[src/rtl/indexed_bit_reg_if.sv]
// Bus bundle for indexed_bit_reg: bit write, shift/rotate control, indexed read
// and the registered state outputs.
interface indexed_bit_reg_if #(
  parameter int WIDTH = 8,
  parameter int IDX_W = 3
);
  logic             wr_en;
  logic [IDX_W-1:0] wr_index;
  logic             wr_data;
  logic             shift_en;
  logic             shift_dir;
  logic             shift_in;
  logic [IDX_W-1:0] rd_index;
  logic             O;
  logic [WIDTH-1:0] value;
  logic [IDX_W:0]   ones;

  modport master (
    output wr_en, wr_index, wr_data, shift_en, shift_dir, shift_in, rd_index,
    input  O, value, ones
  );

  modport slave (
    input  wr_en, wr_index, wr_data, shift_en, shift_dir, shift_in, rd_index,
    output O, value, ones
  );
endinterface

[src/rtl/indexed_bit_reg.sv]
// Bit-addressable state register with shift/rotate, combinational indexed read
// and a registered population count that tracks the register contents.
module indexed_bit_reg #(
  parameter int               WIDTH  = 8,
  parameter int               IDX_W  = 3,
  parameter logic [WIDTH-1:0] INIT   = 8'hFE,
  parameter int               ROTATE = 0
) (
  input logic          CLK,
  input logic          RESET,
  indexed_bit_reg_if.slave bus
);

  localparam logic [IDX_W:0] LIMIT = (IDX_W+1)'(WIDTH);

  logic [WIDTH-1:0] s;
  logic [WIDTH-1:0] shifted;
  logic [WIDTH-1:0] s_next;
  logic [IDX_W:0]   ones_q;
  logic             fill_left;
  logic             fill_right;

  function automatic logic [IDX_W:0] popcount(input logic [WIDTH-1:0] v);
    logic [IDX_W:0] cnt;
    cnt = '0;
    for (int unsigned i = 0; i < WIDTH; i++) begin
      cnt = cnt + (IDX_W+1)'(v[i]);
    end
    return cnt;
  endfunction

  always_comb begin
    fill_left  = (ROTATE != 0) ? s[WIDTH-1] : bus.shift_in;
    fill_right = (ROTATE != 0) ? s[0]       : bus.shift_in;
  end

  // Write lands on top of the shifted value, so a same-cycle write wins its bit.
  always_comb begin
    shifted = s;
    if (bus.shift_en) begin
      if (!bus.shift_dir) begin
        shifted = {s[WIDTH-2:0], fill_left};
      end else begin
        shifted = {fill_right, s[WIDTH-1:1]};
      end
    end
    s_next = shifted;
    if (bus.wr_en && ({1'b0, bus.wr_index} < LIMIT)) begin
      s_next[bus.wr_index] = bus.wr_data;
    end
  end

  always_ff @(posedge CLK) begin
    if (RESET) begin
      s      <= INIT;
      ones_q <= popcount(INIT);
    end else begin
      s      <= s_next;
      ones_q <= popcount(s_next);
    end
  end

  assign bus.O     = ({1'b0, bus.rd_index} < LIMIT) ? s[bus.rd_index] : 1'b0;
  assign bus.value = s;
  assign bus.ones  = ones_q;

endmodule

[src/flat_wrapper.sv]
// flat-port wrapper written by rule: the top's interface ports become plain ports
module indexed_bit_reg_flat 
#(
  parameter int               WIDTH  = 8,
  parameter int               IDX_W  = 3,
  parameter logic [WIDTH-1:0] INIT   = 8'hFE,
  parameter int               ROTATE = 0
)
  (CLK, RESET, bus_wr_en, bus_wr_index, bus_wr_data, bus_shift_en, bus_shift_dir, bus_shift_in, bus_rd_index, bus_O, bus_value, bus_ones);
  indexed_bit_reg_if #(.WIDTH(WIDTH), .IDX_W(IDX_W)) bus_i ();
  input logic CLK;
  input logic RESET;
  input wire logic [$bits(bus_i.wr_en)-1:0] bus_wr_en;
  input wire logic [$bits(bus_i.wr_index)-1:0] bus_wr_index;
  input wire logic [$bits(bus_i.wr_data)-1:0] bus_wr_data;
  input wire logic [$bits(bus_i.shift_en)-1:0] bus_shift_en;
  input wire logic [$bits(bus_i.shift_dir)-1:0] bus_shift_dir;
  input wire logic [$bits(bus_i.shift_in)-1:0] bus_shift_in;
  input wire logic [$bits(bus_i.rd_index)-1:0] bus_rd_index;
  output wire logic [$bits(bus_i.O)-1:0] bus_O;
  output wire logic [$bits(bus_i.value)-1:0] bus_value;
  output wire logic [$bits(bus_i.ones)-1:0] bus_ones;
  assign bus_i.wr_en = bus_wr_en;
  assign bus_i.wr_index = bus_wr_index;
  assign bus_i.wr_data = bus_wr_data;
  assign bus_i.shift_en = bus_shift_en;
  assign bus_i.shift_dir = bus_shift_dir;
  assign bus_i.shift_in = bus_shift_in;
  assign bus_i.rd_index = bus_rd_index;
  assign bus_O = bus_i.O;
  assign bus_value = bus_i.value;
  assign bus_ones = bus_i.ones;
  indexed_bit_reg #(.WIDTH(WIDTH), .IDX_W(IDX_W), .INIT(INIT), .ROTATE(ROTATE)) u_core (.CLK(CLK), .RESET(RESET), .bus(bus_i));
endmodule
[config.mk]
export PLATFORM = ihp-sg13g2
export DESIGN_NAME = indexed_bit_reg_flat
export DESIGN_NICKNAME = d
export VERILOG_FILES = /design/src/rtl/indexed_bit_reg_if.sv /design/src/rtl/indexed_bit_reg.sv /design/src/flat_wrapper.sv
export SDC_FILE = /design/constraint.sdc
export NUM_CORES = 1
export LEC_CHECK = 0
export ABC_CLOCK_PERIOD_IN_PS = 3450
export BUFFER_PORTS_ARGS = -buffer_cell sg13g2_buf_2
export CORE_AREA = 20 20 83 86
export DETAILED_ROUTE_END_ITERATION = 12
export DIE_AREA = 0 0 103 106
export PLACE_DENSITY = 0.83
export SETUP_SLACK_MARGIN = 0.3
export SYNTH_ARGS = -nofsm -noshare
export SYNTH_HDL_FRONTEND = slang
export SYNTH_SLANG_ARGS = --single-unit
export TNS_END_PERCENT = 1
[constraint.sdc]
create_clock -name CLK -period 3.45 [get_ports CLK]
set_clock_uncertainty 0.15 [all_clocks]
set_input_delay 0.1725 -clock CLK [delete_from_list [all_inputs] [get_ports CLK]]
set_output_delay 0.1725 -clock CLK [all_outputs]
set_load 0.05 [all_outputs]
==> results.md, run 1 <==
* Arr. time, crit path at 1.96 ns
* Slew Limit Fails at 0
* Crit path from: bus_shift_dir
* CTS Hold Bufs at 0
* Clock transition at path regs at 0.06 ns
* Syn Area/Cell at 14.0 um^2
* Max cap viols at 0
* Max incr delay on CP at 0.21 ns
* Commonest non-fill, non-tap cell in the layout: buf_2
* Vias/cell at 6.45
* First-pass GRT wire length at 7360 um
* Max-fanout violation count at 0
* Drt initial violations at 126
* Final ANT Viol Nets at 0
* Fin area at 2560 um^2
* Multi-input gate area at 1530 um^2
* Post-synth top area cell: dfrbpq_1
* ANT cells at 0
* CP endpoint: u_core.bus.ones[2]
* Util after Layout at 67.9%
* Critical path required time at 3.35 ns
* Slew Limit Headroom at 84.3%
* Worst R2R End: u_core.bus.ones[2]
* Crit path launch type: input port
* Share of cells above drive strength 1 at 18.5%
* Setup bufs post-CTS at 0
* WL final at 4500 um
* R2r startpoint: u_core.bus.value[1]
* Buf+Inv Stages, Crit Path at 3
* Area share of the largest cell type after synthesis at 25.5%
* Crit path top cell by count: mux2_1
* TritonCTS Buffers at 3
* CTS Sinks at 12
* Register area share after synthesis at 25.5%
* Filler Cells Inserted at 197
* Grt ovf at 0
* Final setup viols at 0
* Synth warn at 1
* Min-Delay Path Class: in2reg
* Die X at 103 um
* Worst-margin pin slew at 0.395 ns
* # rows at 16
* Initial antenna violation count at 0
* H-tree depth at 1
* Crit-path max FO at 8
* Routed vias at 1,322
* Most frequent cells in the layout: buf_2, nand2_1, nor2_1
* DRC viols at 0
* Worst r2r path cells at 10
* CTS tree: built
* Leakage power at 88.2 nW
* Status: completed
* Root buffer cell: buf_2
* Synth unique cells at 33
* Ys flop type: dfrbpq_1
* PwrDens at 163 nW/um^2
* Largest net degree at the start of global routing at 9
* Critical path type: in2reg
* Worst skew pair latency at 0.16 ns
* Fmax at 485 MHz
* R2R setup slack at 1.47 ns
* Worst path slowest cell: mux2_1
* Worst IR drop on VDD at 1.67 mV
* Final Wtd Congestion at 0.543
* Total GRT Usage at 5.77%
* I/O Buffers at 25
* NumNets Final at 220
* Dpl ws at 1.24 ns
* Core box area at 3770 um^2
* Starting Density at 61.0%
* Yosys reg bits at 12
* Die footprint at 10,900 um^2
* Final Critical Period at 2.06 ns
* Post-CTS Resized at 0
* Top Ports at 26
* Synthesis-to-finish area growth at 11.3%
* Share of the clock period used by the worst path at 59.8%
* Max Root-Sink Buffers at 2
* Vias in the first global route at 1,279
* Setup ws final at 1.39 ns
* CP top delay family: multiplexers
* CP endpoint kind: flip-flop
* RSZ-0062 raised after global routing: false
* Gate Count Post-Synth at 165
* Chip height at 106 um
* Stages on worst setup path at 12
* TritonRoute pass-1 iters at 4
* TAP cells at 0
* DP Area at 2540 um^2
* Top cells by area, synth: dfrbpq_1, mux2_1, nand2_1, nor2_1, o21ai_1
* Count of final hold-check violations at 0
* CP Cell Sequence: buf_2 -> buf_1 -> mux2_1 -> mux2_1 -> a21oi_2 -> buf_1 -> xnor2_1 -> xnor2_1 -> xor2_1 -> o21ai_1 -> nand3_1 -> mux2_1
* Wire length per cell at 21.9 um
* Detailed placement HPWL at 3740 um
* Setup_tns at 0 ns
* Area occupied by registers at 588 um^2
* Post-synthesis cell area at 2300 um^2
## synth_stat cells, drive strengths merged, types with 2 or more instances
cell and count:
a21oi 12, nor2b 6, buf 7, nand3 8, nand2b 3, dfrbpq 12, nor2 18, a21o 8
a22oi 2, o21ai 14, inv 6, xnor2 6, and2 2, nand4 10, and3 2, or2 3
mux4 2, nor4 6, a221oi 3, nand2 19, mux2 13
## metrics by stage
stage	instances	total power [mW]	hold WS (ns)
floorplan	176	0.340	0.0870
global placement	202	0.372	0.202
detailed placement	202	0.376	0.194
CTS	205	0.418	0.0194
global route	205	0.439	0.0173
finish	205	0.418	0.0181
## worst min path at each step
stage	from	end	slack [ns]	cells after the start
after floorplan	RESET	u_core.bus.value[0]	0.09	1
after global placement	RESET	u_core.bus.value[0]	0.20	2
after detailed placement	RESET	u_core.bus.value[0]	0.19	2
after CTS	RESET	u_core.bus.value[0]	0.02	2
after global routing	RESET	u_core.bus.value[0]	0.02	2
final	RESET	u_core.bus.value[0]	0.02	2
## worst register-to-register path: cells and delay by family, from the launching register on
family / cells / stage delay (ns)
buf+inv: 1 / 0.18
simple gates: 1 / 0.17
compound gates: 2 / 0.25
mux: 3 / 0.46
xor+xnor: 3 / 0.42
flops: 1 / 0.24
## flip-flops by register name, indices dropped and copies added, names as in the netlist
register and cells:
u_core.bus.value 8, u_core.bus.ones 4
## power breakdown
| part | switching [mW] | total (mW) | internal (mW) |
|---|---|---|---|
| registers | 0.00657 | 0.203 | 0.196 |
| clock network | 0.0259 | 0.0433 | 0.0174 |
| logic | 0.106 | 0.172 | 0.0663 |
| total | 0.138 | 0.418 | 0.280 |
## metal layers
layer   vias up  wire length [um]  global-route usage [%]
Metal1      675                 -                       -
Metal2      617              2340                    15.7
Metal3       30              2060                    8.46
Metal4        0               101                       0
Metal5        -                 0                       0
## area by class of cell
class                           instances  share of cell area, %
Inverter                                6                   1.77
Sequential cell                        12                   22.9
Multi-Input combinational cell        139                   59.7
Clock buffer                            3                   1.06
Tie cell                               12                   3.40
Timing Repair Buffer                   33                   11.1
## kinds of logic after synthesis
kind of cell | share of synthesized area [%]
other cells | 0.315
mux | 13.8
simple gates | 30.1
compound gates | 18.2
flops | 25.5
buf+inv | 7.64
xor+xnor | 4.41
No activity file was read; power rests on OpenSTA's default activity.
==> inputs of run 2 (changes only) <==
Settings changed: ABC_CLOCK_PERIOD_IN_PS 3450 to 2100, CORE_AREA 20 20 83 86 to not set, CORE_MARGIN set to 20, CORE_UTILIZATION set to 57, DIE_AREA 0 0 103 106 to not set, PLACE_DENSITY 0.83 to 0.81.
Clock period 3.45 ns to 2.1 ns, I/O delays scaled along.
==> run 2 against run 1 <==
Compared with the run above:
- register-to-register slack worse by 1.2 ns
- hold slack better by 0.10 ns
- via count grew 11%
- worst setup slack worse by 1.1 ns
- cell area up 11%
- clock power grew 83%
- first-iteration DRC count down 2.4%
- global-route usage up 0.72 points
- critical endpoint is now u_core.bus.ones[1]
- critical path depth stayed put
==> results.md, run 2 (synthesized netlist as in run 1, its figures left out) <==
* Status: completed
* Share of cells above drive strength 1 at 24.8% (+6.2 points)
* Stages on worst setup path at 12 (unchanged)
* Drt initial violations at 123 (-2.4%)
* Worst IR drop on VDD at 1.83 mV (+9.2%)
* TritonCTS Buffers at 3 (unchanged)
* Clock transition at path regs at 0.07 ns (about the same)
* CP Cell Sequence: mux2_1 -> o21ai_1 -> mux2_2 -> buf_8 -> nand3_1 -> buf_1 -> o21ai_1 -> nor4_2 -> a21o_1 -> buf_1 -> a21o_1 -> a21o_1
* Commonest non-fill, non-tap cell in the layout: buf_2
* Setup ws final at 0.254 ns (-1.13 ns)
* Crit path launch type: flip-flop
* Vias in the first global route at 1,308 (+2.3%)
* TritonRoute pass-1 iters at 4 (unchanged)
* Routed vias at 1,466 (+11%)
* # rows at 16 (unchanged)
* Share of the clock period used by the worst path at 87.9%
* Worst R2R End: u_core.bus.ones[1]
* CTS Sinks at 12 (unchanged)
* Slew Limit Headroom at 89.8% (+5.6 points)
* ANT cells at 0 (unchanged)
* DRC viols at 0 (unchanged)
* Total GRT Usage at 6.49% (+0.72 points)
* Synthesis-to-finish area growth at 23.2%
* Crit path top cell by count: a21o_1
* PwrDens at 264 nW/um^2 (+62%)
* Root buffer cell: buf_2
* Initial antenna violation count at 0 (unchanged)
* RSZ-0062 raised after global routing: true
* Final ANT Viol Nets at 0 (unchanged)
* Worst-margin pin slew at 0.255 ns (-0.140 ns)
* CP endpoint kind: flip-flop
* Crit-path max FO at 5 (-3)
* Crit path from: u_core.bus.value[1]
* Chip height at 104 um (-2.3%)
* R2R setup slack at 0.25 ns (-1.22 ns)
* Setup_tns at 0 ns (unchanged)
* Critical path type: reg2reg
* I/O Buffers at 25 (unchanged)
* Wire length per cell at 22.8 um (+3.9%)
* Vias/cell at 6.37 (-1.2%)
* Worst skew pair latency at 0.17 ns (about the same)
* CP endpoint: u_core.bus.ones[1]
* Starting Density at 60.1% (-0.92 points)
* R2r startpoint: u_core.bus.value[1]
* Final setup viols at 0 (unchanged)
* Top Ports at 26 (unchanged)
* Worst path slowest cell: dfrbpq_2
* Max incr delay on CP at 0.21 ns (about the same)
* Arr. time, crit path at 1.76 ns (-0.20 ns)
* Die footprint at 10,700 um^2 (-1.8%)
* Max Root-Sink Buffers at 2 (unchanged)
* Most frequent cells in the layout: buf_2, buf_1, nand2_1
* Detailed placement HPWL at 3900 um (+4.1%)
* Fmax at 542 MHz
* CTS tree: built
* Grt ovf at 0 (unchanged)
* Count of final hold-check violations at 0 (unchanged)
* WL final at 5240 um (+17%)
* Final Critical Period at 1.85 ns
* Die X at 104 um (+0.54%)
* Largest register FFs at 8 (unchanged)
* Core box area at 3830 um^2 (+1.5%)
* Worst r2r path cells at 12 (+2)
* NumNets Final at 244 (+11%)
* CP top delay family: compound AO/OA/AOI/OAI gates
* Critical path required time at 2.01 ns (-1.34 ns)
* TAP cells at 0 (unchanged)
* H-tree depth at 1 (unchanged)
* Leakage power at 78.8 nW (-11%)
* Final Wtd Congestion at 0.521 (-4.1%)
* Buf+Inv Stages, Crit Path at 3 (unchanged)
* Max cap viols at 0 (unchanged)
* First-pass GRT wire length at 7960 um (+8.2%)
* Largest net degree at the start of global routing at 9 (unchanged)
* Slew Limit Fails at 0 (unchanged)
* Dpl ws at 0.163 ns (-1.08 ns)
* Min-Delay Path Class: in2reg
* Max-fanout violation count at 0 (unchanged)
run 2: changes by cell type in the layout (fill, tap and decap cells not counted), sizes merged:
cell,delta
buf,+24
dlygate4sd3,+1
run 2: metrics by stage:
stage | util, % | hold slack, ns | std cells | power (mW) | area, um^2
after detailed placement | 66.4 | 0.134 | 203 | 0.621 | 2550
after global placement | 66.4 | 0.137 | 203 | 0.613 | 2550
after floorplan | - | 0.0195 | 176 | 0.559 | 2380
after CTS | 69.9 | 0.115 | 214 | 0.712 | 2680
final | 74.0 | 0.118 | 230 | 0.748 | 2840
after global routing | 74.0 | 0.125 | 230 | 0.784 | 2840
run 2: area by class of cell:
class | count | area (um^2)
multi-input cells | 139 | 1550
inverters | 6 | 45.4
clock buffers | 4 | 34.5
flip-flops and latches | 12 | 599
tie cells | 12 | 87.1
repair buffers | 57 | 515
fillers | 188 | 996
run 2: how the worst min path moves through the flow:
stage	from	end	slack (ns)	cells past startpoint
floorplan	RESET	u_core.bus.value[0]	0.02	1
global placement	RESET	u_core.bus.value[0]	0.14	2
detailed placement	RESET	u_core.bus.value[0]	0.13	2
CTS	bus_wr_data	u_core.bus.value[6]	0.12	4
global route	bus_wr_data	u_core.bus.value[6]	0.13	4
finish	bus_wr_data	u_core.bus.value[6]	0.12	4
run 2: worst reg2reg max path, stage delays in order (launching register included):
cell	delay (ns)
dfrbpq_2	0.21
mux2_1	0.12
o21ai_1	0.17
mux2_2	0.18
buf_8	0.08
nand3_1	0.10
buf_1	0.11
o21ai_1	0.11
nor4_2	0.07
a21o_1	0.15
buf_1	0.08
a21o_1	0.10
a21o_1	0.11
run 2: timing repair:
action / in CTS / in global routing
setup buffers: 6 / 16
resized for setup: 7 / 10
endpoints found under the hold margin: 2 / 0
endpoints found under the setup margin: 3 / 3
hold buffers: 1 / 0
pin swaps: 3 / 13
run 2: power by group:
| part | switching, mW | internal, mW |
|---|---|---|
| Combinational | 0.192 | 0.141 |
| Clock | 0.0453 | 0.0339 |
| Sequential | 0.0103 | 0.325 |
| Total | 0.248 | 0.500 |
run 2: metal layers:
metal | track usage [%] | vias up | routed length, um
Metal1 | - | 724 | -
Metal2 | 18.3 | 665 | 2680
Metal3 | 8.99 | 77 | 2180
Metal4 | 0 | 0 | 388
Metal5 | 0 | - | 0
==> inputs of run 3 (changes only) <==
Settings changed: CTS_BUF_LIST set to sg13g2_buf_16, PLACE_DENSITY 0.81 to not set, PLACE_DENSITY_LB_ADDON set to 0.12.
==> run 3 against run 2 <==
Compared with the run above:
- worst setup slack worse by 0.074 ns
- wire length increased by 12%
- clock power rose to 3.5 times the previous value
- non-clock buffer count grew 8
- global-route usage rose by 0.97 points
- combinational power is 6.0% higher
- count of clock-buffer cells in the layout fell by 1
- cell area increased by 5.7%
- core utilization grew 4.2 points
- hold slack lost 0.11 ns
- via count increased by 3.5%
- final cell count rose by 3.5%
- largest power group is now combinational cells
==> results.md, run 3 (synthesized netlist as in run 1, its figures left out) <==
* Vias/cell at 6.37 (about the same)
* Detailed placement HPWL at 4010 um (+2.9%)
* Min-Delay Path Class: in2reg
* Most frequent cells in the layout: buf_2, buf_1, nand2_1
* Metal3 wire len at 2340 um (+7.3%)
* R2R setup slack at 0.18 ns (-0.07 ns)
* CP endpoint kind: flip-flop
* Clock transition at path regs at 0.02 ns (-0.05 ns)
* Fmax at 521 MHz (-3.9%)
* WL final at 5850 um (+12%)
* WL Metal2 at 3180 um (+19%)
* Chip height at 104 um (unchanged)
* Final ANT Viol Nets at 0 (unchanged)
* Crit-path max FO at 4 (-1)
* Worst-margin pin slew at 0.244 ns (-0.0109 ns)
* Critical path required time at 1.95 ns (-0.06 ns)
* Final setup viols at 0 (unchanged)
* Max cap viols at 0 (unchanged)
* DRC viols at 0 (unchanged)
* Max-fanout violation count at 0 (unchanged)
* Vias in the first global route at 1,406 (+7.5%)
* TAP cells at 0 (unchanged)
* TritonRoute pass-1 iters at 4 (unchanged)
* Wire length per cell at 24.6 um (+7.9%)
* Crit path launch type: flip-flop
* Starting Density at 60.1% (unchanged)
* Die X at 104 um (unchanged)
* Leakage power at 73.9 nW (-6.2%)
* Critical path type: reg2reg
* Synthesis-to-finish area growth at 30.2%
* I/O Buffers at 25 (unchanged)
* Root buffer cell: buf_16
* H-tree depth at 1 (unchanged)
* Metal4 routed WL at 341 um (-12%)
* TritonCTS Buffers at 3 (unchanged)
* Count of final hold-check violations at 0 (unchanged)
* Arr. time, crit path at 1.77 ns (about the same)
* CTS tree: built
* Worst skew pair latency at 0.12 ns (-0.05 ns)
* Final Wtd Congestion at 0.488 (-6.4%)
* Share of cells above drive strength 1 at 24.8% (about the same)
* Hold_ws at 0.00796 ns (-0.110 ns)
* Top Ports at 26 (unchanged)
* ANT cells at 0 (unchanged)
* Drt initial violations at 166 (+35%)
* Core box area at 3830 um^2 (unchanged)
* Status: completed
* NumNets Final at 252 (+3.3%)
* CTS Hold Bufs at 0 (-1)
* Total GRT Usage at 7.46% (+0.97 points)
* Largest net degree at the start of global routing at 9 (unchanged)
* Largest register FFs at 8 (unchanged)
* Worst IR drop on VDD at 3.36 mV (+84%)
* Routed vias at 1,517 (+3.5%)
* Tot Pwr at 0.970 mW (+30%)
* First-pass GRT wire length at 9040 um (+14%)
* Setup_tns at 0 ns (unchanged)
* Max Root-Sink Buffers at 2 (unchanged)
* Final Critical Period at 1.92 ns (+0.0742 ns)
* Filler Cells Inserted at 166 (-12%)
* PwrDens at 324 nW/um^2 (+23%)
* Initial antenna violation count at 0 (unchanged)
* # rows at 16 (unchanged)
* Grt ovf at 0 (unchanged)
* Slew Limit Fails at 0 (unchanged)
* RSZ-0062 raised after global routing: true
* Die footprint at 10,700 um^2 (unchanged)
* CTS Sinks at 12 (unchanged)
* Slew Limit Headroom at 90.3% (+0.43 points)
* Share of the clock period used by the worst path at 91.4% (+3.5 points)
-- run 3: cell count changes in the layout (fill, tap and decap cells not counted), moves of 2 or more --
cell | before | now
buf_1 | 25 | 31
dfrbpq_1 | 6 | 8
dfrbpq_2 | 6 | 4
buf_16 | 0 | 3
-- run 3: metal layers --
layer | vias up | track usage [%] | share of wire (%)
Metal2 | 707 | 21.4 | 54
Metal5 | - | 0 | 0
Metal4 | 0 | 0.137 | 5.8
Metal3 | 70 | 9.93 | 40
Metal1 | 740 | - | -
-- run 3: worst paths after layout --
check	startpoint	end	cells past startpoint
max	u_core.bus.value[1]	u_core.bus.ones[2]	9
min	RESET	u_core.bus.value[0]	2
max reg2reg	u_core.bus.value[1]	u_core.bus.ones[2]	9
min reg2reg	u_core.bus.value[7]	u_core.bus.value[7]	5
-- run 3: final cells by class --
class | count | area [um^2] | share of cell area [%]
Clock buffer | 3 | 136 | 4.54
Multi-Input combinational cell | 139 | 1560 | 52.1
Inverter | 6 | 45.4 | 1.51
Clock inverter | 1 | 5.44 | 0.182
Tie cell | 12 | 87.1 | 2.91
Timing Repair Buffer | 65 | 568 | 18.9
Sequential cell | 12 | 595 | 19.9
-- run 3: worst max-delay path, cell delays in order, from the launching register on --
cell	delay, ns
dfrbpq_2	0.19
mux2_1	0.12
o21ai_1	0.17
mux2_2	0.21
xnor2_1	0.13
xnor2_1	0.13
xor2_1	0.15
o21ai_1	0.20
nand3_1	0.19
mux2_1	0.17
-- run 3: through the flow --
| stage | util (%) | setup WS, ns | instance area, um^2 | cells |
|---|---|---|---|---|
| after CTS | 75.7 | 0.304 | 2900 | 230 |
| after detailed placement | 66.2 | 0.140 | 2540 | 202 |
| final | 78.2 | 0.180 | 3000 | 238 |
| after global routing | 78.2 | 0.119 | 3000 | 238 |
| after global placement | 66.2 | 0.233 | 2540 | 202 |
| after floorplan | - | 0.301 | 2380 | 176 |
-- run 3: power breakdown --
part           switching, mW  internal [mW]
Combinational          0.208          0.146
Sequential            0.0104          0.328
Clock                 0.0683          0.209
Total                  0.287          0.683
-- run 3: what timing repair did --
action | 4_1_cts | 5_1_grt
gates resized for setup | 11 | 4
pin swaps | 16 | 12
setup buffers | 24 | 8
setup endpoints to repair | 3 | 3
